### config.mk
export PLATFORM = ihp-sg13g2
export DESIGN_NAME = delta_tile_sequencer
export DESIGN_NICKNAME = d
export VERILOG_FILES = /design/src/rtl/delta_tile_sequencer.sv
export SDC_FILE = /design/constraint.sdc
export NUM_CORES = 1
export LEC_CHECK = 0
export CAP_MARGIN = 5
export CORE_MARGIN = 20
export CORE_UTILIZATION = 35
export CTS_CLUSTER_SIZE = 5
export DETAILED_ROUTE_END_ITERATION = 10
export DONT_BUFFER_PORTS = 1
export PLACE_DENSITY = 0.61
export SYNTH_ARGS = -nofsm -noshare
export SYNTH_HDL_FRONTEND = slang
export SYNTH_SLANG_ARGS = --single-unit
### constraint.sdc
create_clock -name clock -period 1.83 [get_ports clock]
set_input_delay 0.4575 -clock clock [delete_from_list [all_inputs] [get_ports clock]]
set_output_delay 0.4575 -clock clock [all_outputs]
set_load 0.02 [all_outputs]
### src/rtl/delta_tile_sequencer.sv
// delta_tile_sequencer: walks one convolution layer tile by tile.
// Loop order, innermost to outermost: input-channel tiles, output columns,
// output rows, output-channel tiles. Each tile launches the bias/input/compute
// phases on external engines, and output buffers are flushed after the last
// input-channel tile of each output tile.
//
// Handshakes (both follow request/acknowledge semantics):
//   start/ack  : start is sampled only in IDLE. ack pulses for one cycle when
//                the layer is accepted. The channel counts, size and enables
//                are captured in that same edge, so later changes are ignored.
//   phase_start/phase_done : phase_start pulses in the first cycle of a phase.
//                The matching phase_done bit is honoured only from the second
//                cycle on. A done bit seen in the start cycle is dropped.
module delta_tile_sequencer #(
  parameter int PU_NUM = 4,
  parameter int PU_OC  = 8,
  parameter int IN_CH  = 8,
  parameter int OUT_H  = 8,
  parameter int OUT_W  = 8,
  parameter int CH_W   = 10,
  parameter int SZ_W   = 8
) (
  input  logic                                   clock,
  input  logic                                   reset,
  input  logic                                   start,
  output logic                                   ack,
  output logic                                   done,
  output logic                                   busy,
  input  logic [CH_W-1:0]                        ic_num,
  input  logic [CH_W-1:0]                        oc_num,
  input  logic [SZ_W-1:0]                        orc_size,
  input  logic                                   load_input,
  input  logic                                   store_output,
  output logic [5:0]                             phase_start,
  input  logic [5:0]                             phase_done,
  output logic                                   finish_cycle,
  output logic [1:0]                             dram_sel,
  output logic [$clog2(IN_CH):0]                 pu_ic_num,
  output logic [PU_NUM*($clog2(PU_OC)+1)-1:0]    pu_oc_num,
  output logic [PU_NUM-1:0]                      pu_active,
  output logic [CH_W-1:0]                        tile_i_ch,
  output logic [CH_W-1:0]                        tile_o_ch,
  output logic [SZ_W-1:0]                        tile_o_r,
  output logic [SZ_W-1:0]                        tile_o_c,
  output logic [$clog2((OUT_H > OUT_W) ? OUT_H : OUT_W):0] tile_rows,
  output logic [$clog2((OUT_H > OUT_W) ? OUT_H : OUT_W):0] tile_cols,
  output logic [3:0]                             dbg_state_o
);

  localparam int PIW = $clog2(IN_CH) + 1;
  localparam int POW = $clog2(PU_OC) + 1;
  localparam int DW  = $clog2((OUT_H > OUT_W) ? OUT_H : OUT_W) + 1;
  localparam int EW  = CH_W + 8;  // headroom for tile_o_ch + p*PU_OC

  localparam int PH_INLD = 0;
  localparam int PH_BIAS = 1;
  localparam int PH_IBUF = 2;
  localparam int PH_COMP = 3;
  localparam int PH_OBUF = 4;
  localparam int PH_OST  = 5;

  // The encoding is visible on dbg_state_o; IDLE is 0.
  typedef enum logic [3:0] {
    S_IDLE = 4'd0, S_ACK = 4'd1, S_INLD = 4'd2, S_CHECK = 4'd3,
    S_BIAS = 4'd4, S_IBUF = 4'd5, S_COMP = 4'd6, S_FIN = 4'd7,
    S_OBUF = 4'd8, S_ADV = 4'd9, S_OST = 4'd10, S_DONE = 4'd11
  } state_t;

  state_t          state_q, state_d;
  logic            first_q;
  logic [CH_W-1:0] ic_q, oc_q;
  logic [SZ_W-1:0] orc_q;
  logic            load_q, store_q;
  logic [CH_W-1:0] tile_i_ch_q, tile_o_ch_q;
  logic [SZ_W-1:0] tile_o_r_q, tile_o_c_q;
  logic            last_q;

  // Candidate next index per loop level and whether that level wraps.
  logic [CH_W:0] ich_nxt, och_nxt;
  logic [SZ_W:0] or_nxt, oc_nxt;
  logic          ich_last, och_last, or_last, col_last, all_done;

  assign ich_nxt  = {1'b0, tile_i_ch_q} + (CH_W+1)'(IN_CH);
  assign och_nxt  = {1'b0, tile_o_ch_q} + (CH_W+1)'(PU_NUM * PU_OC);
  assign or_nxt   = {1'b0, tile_o_r_q} + (SZ_W+1)'(OUT_H);
  assign oc_nxt   = {1'b0, tile_o_c_q} + (SZ_W+1)'(OUT_W);
  assign ich_last = ich_nxt >= {1'b0, ic_q};
  assign och_last = och_nxt >= {1'b0, oc_q};
  assign or_last  = or_nxt >= {1'b0, orc_q};
  assign col_last = oc_nxt >= {1'b0, orc_q};
  assign all_done = last_q || (ic_q == '0) || (oc_q == '0) || (orc_q == '0);

  // State register; first_q marks the first cycle spent in a newly entered state.
  always_ff @(posedge clock) begin
    if (reset) begin
      state_q <= S_IDLE;
      first_q <= 1'b0;
    end else begin
      state_q <= state_d;
      first_q <= (state_d != state_q);
    end
  end

  // Next-state decode and phase_start pulses (from registered state only).
  always_comb begin
    state_d     = state_q;
    phase_start = 6'b0;
    case (state_q)
      S_IDLE:  if (start) state_d = S_ACK;
      S_ACK:   state_d = load_q ? S_INLD : S_CHECK;
      S_INLD: begin
        phase_start[PH_INLD] = first_q;
        if (!first_q && phase_done[PH_INLD]) state_d = S_CHECK;
      end
      S_CHECK: begin
        if (all_done) state_d = store_q ? S_OST : S_DONE;
        else          state_d = (tile_i_ch_q == '0) ? S_BIAS : S_IBUF;
      end
      S_BIAS: begin
        phase_start[PH_BIAS] = first_q;
        if (!first_q && phase_done[PH_BIAS]) state_d = S_IBUF;
      end
      S_IBUF: begin
        phase_start[PH_IBUF] = first_q;
        if (!first_q && phase_done[PH_IBUF]) state_d = S_COMP;
      end
      S_COMP: begin
        phase_start[PH_COMP] = first_q;
        if (!first_q && phase_done[PH_COMP]) state_d = S_FIN;
      end
      S_FIN:   state_d = ich_last ? S_OBUF : S_ADV;
      S_OBUF: begin
        phase_start[PH_OBUF] = first_q;
        if (!first_q && phase_done[PH_OBUF]) state_d = S_ADV;
      end
      S_ADV:   state_d = S_CHECK;
      S_OST: begin
        phase_start[PH_OST] = first_q;
        if (!first_q && phase_done[PH_OST]) state_d = S_DONE;
      end
      S_DONE:  state_d = S_IDLE;
      default: state_d = S_IDLE;
    endcase
  end

  // Layer configuration capture and tile index walk.
  always_ff @(posedge clock) begin
    if (reset) begin
      ic_q        <= '0;
      oc_q        <= '0;
      orc_q       <= '0;
      load_q      <= 1'b0;
      store_q     <= 1'b0;
      tile_i_ch_q <= '0;
      tile_o_ch_q <= '0;
      tile_o_r_q  <= '0;
      tile_o_c_q  <= '0;
      last_q      <= 1'b0;
    end else begin
      if (state_q == S_IDLE && start) begin
        ic_q    <= ic_num;
        oc_q    <= oc_num;
        orc_q   <= orc_size;
        load_q  <= load_input;
        store_q <= store_output;
      end
      if (state_q == S_ADV) begin
        if (!ich_last) tile_i_ch_q <= ich_nxt[CH_W-1:0];
        else begin
          tile_i_ch_q <= '0;
          if (!col_last) tile_o_c_q <= oc_nxt[SZ_W-1:0];
          else begin
            tile_o_c_q <= '0;
            if (!or_last) tile_o_r_q <= or_nxt[SZ_W-1:0];
            else begin
              tile_o_r_q <= '0;
              if (!och_last) tile_o_ch_q <= och_nxt[CH_W-1:0];
              else begin
                tile_o_ch_q <= '0;
                last_q      <= 1'b1;
              end
            end
          end
        end
      end
      if (state_q == S_DONE) begin
        tile_i_ch_q <= '0;
        tile_o_ch_q <= '0;
        tile_o_r_q  <= '0;
        tile_o_c_q  <= '0;
        last_q      <= 1'b0;
      end
    end
  end

  // Per-tile extents: clamped remainders, never underflowing below zero.
  always_comb begin
    logic [CH_W-1:0] ic_rem;
    logic [SZ_W-1:0] r_rem, c_rem;
    logic [EW-1:0]   oc_base, oc_ext, oc_rem;
    ic_rem    = ic_q - tile_i_ch_q;
    r_rem     = orc_q - tile_o_r_q;
    c_rem     = orc_q - tile_o_c_q;
    oc_ext    = {8'b0, oc_q};
    oc_base   = '0;
    oc_rem    = '0;
    pu_ic_num = '0;
    pu_oc_num = '0;
    pu_active = '0;
    tile_rows = '0;
    tile_cols = '0;
    if (ic_q > tile_i_ch_q)
      pu_ic_num = (ic_rem >= CH_W'(IN_CH)) ? PIW'(IN_CH) : ic_rem[PIW-1:0];
    if (orc_q > tile_o_r_q)
      tile_rows = (r_rem >= SZ_W'(OUT_H)) ? DW'(OUT_H) : r_rem[DW-1:0];
    if (orc_q > tile_o_c_q)
      tile_cols = (c_rem >= SZ_W'(OUT_W)) ? DW'(OUT_W) : c_rem[DW-1:0];
    for (int p = 0; p < PU_NUM; p++) begin
      oc_base = {8'b0, tile_o_ch_q} + EW'(p * PU_OC);
      if (oc_ext > oc_base) begin
        oc_rem = oc_ext - oc_base;
        pu_oc_num[p*POW +: POW] = (oc_rem >= EW'(PU_OC)) ? POW'(PU_OC) : oc_rem[POW-1:0];
        pu_active[p] = 1'b1;
      end
    end
  end

  // DRAM owner decoded from the current state.
  always_comb begin
    dram_sel = 2'd0;
    case (state_q)
      S_OBUF, S_OST: dram_sel = 2'd1;
      S_BIAS:        dram_sel = 2'd2;
      S_COMP, S_FIN: dram_sel = 2'd3;
      default:       dram_sel = 2'd0;
    endcase
  end

  assign ack          = (state_q == S_ACK);
  assign done         = (state_q == S_DONE);
  assign busy         = (state_q != S_IDLE);
  assign finish_cycle = (state_q == S_FIN);
  assign tile_i_ch    = tile_i_ch_q;
  assign tile_o_ch    = tile_o_ch_q;
  assign tile_o_r     = tile_o_r_q;
  assign tile_o_c     = tile_o_c_q;
  assign dbg_state_o  = state_q;

endmodule

Word level (Yosys, flattened, before mapping)
Cells that the tools add are included.
Word-level totals
  bits in registers: 72
  bits in latches: 0
  memory bits (writable): 0
  bits in read-only memories: 0
  input port bits: 39
  output and inout port bits: 84
  logic and storage cells: 122
  memories: 0
Operators by class
  add/subtract/negate cells: 14
  multipliers: 0
  divide/modulo/power cells: 0
  $lt $le $gt $ge: 18
  equal/unequal tests: 12
  shift-type cells: 0
  mux-type cells: 42
  bitwise gates (word level): 0
  reductions and logical operators: 24
Operators by type and width (count)
  $mux 4: 22
  $ge 18x4->1 const B: 4
  $pmux 4 s11: 1
  $sub 10x11->12: 3
  $gt 10x11->1: 3
  $logic_not 10->1: 3
  $add 10x4->11 const B: 2
  $add 10x5->11 const B: 2
  $ge 11x10->1: 2
  $gt 10x10->1: 2
  $mux 10: 2
  $add 8x4->9 const B: 2
  $ge 9x8->1: 2
  $eq 4x3->1 const B: 4
  $eq 4x4->1 const B: 4
  $ge 8x4->1 const B: 2
  $gt 8x8->1: 2
  $mux 8: 2
  $sub 8x8->8: 2
  $mux 1: 14
  $add 10x6->11 const B: 1
  $sub 10x10->11: 1
  $ge 10x4->1 const B: 1
  $sub 10x10->10: 1
  other kinds (15): 26

Logic depth before layout (Yosys ltp)
  word-level depth: 7
  gate-level depth with buffers: 12
  depth with buffers taken out: 8

Worst setup path before layout
Ideal clock, no wire load.
  path type: register to output
  start: reg tile_o_ch_q[5], in the netlist tile_o_ch[5]
  end: out pu_oc_num[12]
  arrival time: 1675 ps
  data required time: 1372 ps
  setup slack: -303 ps
  cell stages (with the launch flop): 10
  path buffers: 1
  path through: dfrbpq_1 -> buf_2 -> nor2b_1 -> a21oi_1 -> and4_1 -> o21ai_1 -> a221oi_1 -> a221oi_1 -> and4_1 -> and2_1
On the way
  word-level cells in the longest chain between the ends: 5
  elaborated cells on any way between the ends: 6
  those cells by class: add/sub: 2; order compare: 2; mux: 2
RTL lines
  start: declaration: RTL line 74  | logic [CH_W-1:0] tile_i_ch_q, tile_o_ch_q;
  start signal: assignment: RTL line 177  | if (!och_last) tile_o_ch_q <= och_nxt[CH_W-1:0];
  $add 10x5->11 *: RTL line 219  | oc_base = {8'b0, tile_o_ch_q} + EW'(p * PU_OC);
  $sub 10x11->12: RTL line 221  | oc_rem = oc_ext - oc_base;
  $ge 18x4->1: RTL line 222  | pu_oc_num[p*POW +: POW] = (oc_rem >= EW'(PU_OC)) ? POW'(PU_OC) : oc_rem[POW-1:0];
  $mux 4: RTL line 222
  $mux 4 *: RTL line 220  | if (oc_ext > oc_base) begin
  end: declaration: RTL line 39  | output logic [PU_NUM*($clog2(PU_OC)+1)-1:0] pu_oc_num,
Mark *: on every way between the ends. The rest lies on a longest branch, timed or not.

Final worst setup path
  start: reg orc_q[3]
  end: out tile_rows[1] in the netlist's numbering
On the way
  word-level cells in the longest chain between the ends: 4
  elaborated cells on any way between the ends: 5
  those cells by class: add/sub: 1; order compare: 2; mux: 2
RTL lines
  start: declaration: RTL line 72  | logic [SZ_W-1:0] orc_q;
  start signal: assignment: RTL line 163  | orc_q <= orc_size;
  $sub 8x8->8: RTL line 202  | r_rem = orc_q - tile_o_r_q;
  $ge 8x4->1: RTL line 215  | tile_rows = (r_rem >= SZ_W'(OUT_H)) ? DW'(OUT_H) : r_rem[DW-1:0];
  $mux 4: RTL line 215
  $mux 4 *: RTL line 214  | if (orc_q > tile_o_r_q)
  end: declaration: RTL line 45  | output logic [$clog2((OUT_H > OUT_W) ? OUT_H : OUT_W):0] tile_rows,
Marks and branches as above.

==> summary.txt <==
Run status
  • Outcome: complete, but fails checks
  • Failing checks: fanout limit, setup timing

Clock network
  • Clock Root Buffer: buf_8
  • CTS Buffer Depth: 2
  • Number of buffers created by CTS: 17
  • CTS Hold Buffers Added: 0
  • Skew-Pair Late Insertion Delay: 0.30 ns
  • Clk pin slew, worst setup/hold paths: 0.03 ns
  • Htree depth: 4
  • CTS tree: built
  • Clock sink count: 58

Critical path
  • Crit path cell chain: buf_8, buf_8, buf_16, nand2b_1, o21ai_1, buf_1, buf_1, nand4_1, a221oi_1, buf_2, and2_2
  • Slowest CP cell: dfrbpq_2
  • Worst setup path startpoint: orc_q[3]
  • Crit. path cell count: 11
  • Startpoint types: register
  • RR Startpoint: orc_q[3]
  • Worst path arrival time: 1.73 ns
  • Setup crit end: tile_rows[1]
  • Largest delay contributor family on the critical path: buffers and inverters
  • Reg2Reg Capture Point: tile_o_c[6]
  • CP max stage delay: 0.19 ns
  • WP buf/inv: 6
  • Worst reg-to-reg setup slack: -0.21 ns
  • Worst Path Class, Setup: register to output pin
  • CP max FO: 3
  • Worst Path Required: 1.37 ns
  • Worst reg2reg path depth: 21
  • CP Capture Type: output pin

Placement
  • PortBufs: 0
  • RePlAce Congestion: 0.565
  • DP Area: 11200 µm²
  • HPWL Detailed: 20.1 mm

Routing
  • Avg WL per Cell: 24.1 µm
  • Initial DRC count: 328
  • First-pass detailed-route iteration total: 4
  • Antenna-violating nets left: 0
  • Via density: 5.74
  • Vias: 6234
  • Post-Route WL: 26.2 mm
  • Post-route DRC: 0

Floorplanning
  • Chip Width: 208 µm
  • Well Taps: 0
  • Initial Utilization: 36.2%
  • Io pins: 123
  • Chip height: 208 µm
  • Die ar.: 43200 µm²
  • Core Area: 27200 µm²
  • Std-Cell Rows: 43

Pwr
  • Sw power: 1990 µW
  • Sequential power share: 32.1%
  • Int Pwr: 4390 µW
  • LEAKAGE: 0.937 µW
  • Logic pwr share: 38.1%
  • Switch share: 31.2%
  • Clock Power Share: 29.8%
  • VDD IR max: 10500 µV
  • Pwr dens: 486 nW/µm²

Synth
  • Post-synthesis sequential element count: 58
  • Gate Count Post-Synth: 825
  • Sequential area share after synthesis: 28.8%
  • Post-Syn Area per Cell: 11.9 µm²
  • Synth Warn #: 1
  • Post-synth cell types: 32
  • Ys flop type: dfrbpq_1
  • Cell Area, Synth: 9860 µm²

Min path
  • Min-Delay Path Depth: 1
  • Worst min-delay path class: input pin to register

GRT
  • First-pass GRT wire length: 40.3 mm
  • Total GRT Usage: 8.08%
  • Largest net degree at the start of global routing: 39
  • Grt total ovfl: 0
  • Antenna violations before repair: 0
  • Vias in the first global route: 6315

STA
  • Final setup violating endpoints: 42
  • Relative slew slack: 82.1%
  • Fin. Hold Viols: 0
  • Worst slew pin tran: 0.449 ns
  • F_max: 457 MHz
  • Final min period: 2.19 ns
  • Max-slew violations: 0
  • Fin crit share: 120%
  • Pins over their fanout limit: 1
  • Total Negative Setup Slacks: -9.18 ns
  • Final setup margin: -0.359 ns
  • RSZ-0062 raised after global routing: yes
  • Final Skew: 0.00757 ns
  • Min Hold Slack: 0.219 ns

Job
  • Max-cap violation count: 0

Layout
  • Ratio of cells with drive above 1 in the final layout: 16.3%
  • Final-stage net count: 1113
  • Post-route core utilization: 48.2%
  • Ant. Diodes: 0
  • Post-route cell area: 13100 µm²
  • P&R area growth vs syn: 33.2%
-- power by group through the flow --
stage	Sequential [µW]	Clock, µW	Combinational [µW]
final	2050	1900	2430
after global placement	2040	0	1980
after global routing	2070	2010	2660
after detailed placement	2040	0	1990
after CTS	2040	1940	2260
after floorplan	1980	0	1410
-- routing by layer --
metal   global-route usage, %  wire, µm  vias to the layer above
Metal2                   19.5     13500                     2791
Metal5                      0         0                        -
Metal1                      -         -                     3282
Metal4                  0.177       898                        0
Metal3                   13.3     11800                      161
-- per-stage QoR --
stage | std cells | worst slack [ns] | power [µW]
after floorplan | 895 | -0.169 | 3390
after global routing | 1087 | -0.487 | 6740
final | 1087 | -0.359 | 6380
after global placement | 989 | -0.0381 | 4020
after detailed placement | 989 | -0.0487 | 4030
after CTS | 1082 | -0.325 | 6240
-- repair_timing --
item,4_1_cts,5_1_grt
pin swaps,66,40
endpoints found under the hold margin,0,0
gates resized for setup,77,52
setup endpoints to repair,35,52
setup buffers,71,23
-- worst min-delay path by stage --
| stage | from | endpoint | slack (ns) |
|---|---|---|---|
| finish | reset | oc_q[0] | 0.22 |
| global route | reset | oc_q[0] | 0.21 |
| CTS | reset | oc_q[0] | 0.22 |
| detailed placement | load_q | load_q | 0.30 |
| global placement | load_q | load_q | 0.30 |
| floorplan | load_q | load_q | 0.28 |
-- cells in the mapped netlist, drive strengths merged (10+ instances only) --
library cell	count	area (µm²)
and2	32	290
nor2	59	428
nor3	33	299
xnor2	15	218
nand2b	29	263
a22oi	11	119
inv	35	191
dfrbpq	58	2840
o21ai	52	472
nand3b	12	152
buf	99	807
nand2	123	893
or2	17	154
nand4	14	152
nor2b	28	254
nand3	26	236
a221oi	19	276
a21oi	89	807
a21o	14	178
nor4	15	174
mux2	10	181
-- sequential cells by signal (all words and copies together) (netlist names), 4 cells and up --
signal	count
dbg_state_o	4
ic_q	10
oc_q	10
orc_q	8
tile_i_ch	7
tile_o_c	5
tile_o_ch	5
tile_o_r	5
-- cells by family (layout without fill, tap and decap cells) --
| family | count (synthesis) | in the layout | synth area share, % |
|---|---|---|---|
| compound gates | 185 | 185 | 18.8 |
| xor+xnor | 20 | 20 | 2.95 |
| buf+inv | 134 | 326 | 10.1 |
| flops | 58 | 58 | 28.8 |
| mux | 10 | 10 | 1.84 |
| other cells | 2 | 72 | 0.147 |
| simple gates | 416 | 416 | 37.3 |
-- final cells by class --
class | count | area [µm²]
Timing Repair Buffer | 259 | 2440
Sequential cell | 58 | 2880
Fill cell | 1761 | 14100
Clock inverter | 6 | 32.7
Inverter | 35 | 196
Multi-Input combinational cell | 631 | 6230
Tie cell | 72 | 523
Clock buffer | 26 | 815
-- worst reg2reg max path, stage delays in order, from the launching register on --
cell and delay [ns]:
dfrbpq_2 0.19, buf_8 0.08, buf_8 0.07, buf_16 0.07, buf_16 0.07, nand2b_1 0.09, mux2_1 0.13, nor2_2 0.08
a221oi_1 0.06, buf_1 0.10, buf_1 0.06, buf_1 0.06, buf_1 0.07, buf_1 0.07, buf_1 0.07, buf_1 0.07
buf_1 0.07, buf_2 0.08, o21ai_1 0.17, nand2_1 0.08, mux2_1 0.12, and4_1 0.08
-- layout by cell type, fill, tap and decap left out, types with 11 or more instances in the layout --
| cell type | netlist | final |
|---|---|---|
| a21o_1 | 14 | 13 |
| a21oi_1 | 89 | 80 |
| a221oi_1 | 19 | 19 |
| a22oi_1 | 11 | 11 |
| and2_1 | 32 | 16 |
| and2_2 | 0 | 16 |
| buf_1 | 77 | 187 |
| buf_16 | 0 | 18 |
| buf_2 | 18 | 51 |
| buf_8 | 3 | 22 |
| dfrbpq_1 | 58 | 36 |
| dfrbpq_2 | 0 | 22 |
| inv_1 | 35 | 38 |
| nand2_1 | 123 | 119 |
| nand2b_1 | 29 | 28 |
| nand3_1 | 26 | 26 |
| nand3b_1 | 12 | 12 |
| nand4_1 | 14 | 14 |
| nor2_1 | 59 | 53 |
| nor2b_1 | 28 | 24 |
| nor3_1 | 33 | 26 |
| o21ai_1 | 52 | 52 |
| or2_1 | 17 | 17 |
| tiehi | 1 | 58 |
| tielo | 1 | 14 |
| xnor2_1 | 15 | 15 |
Note: power is estimated with default switching activity, not from simulation.
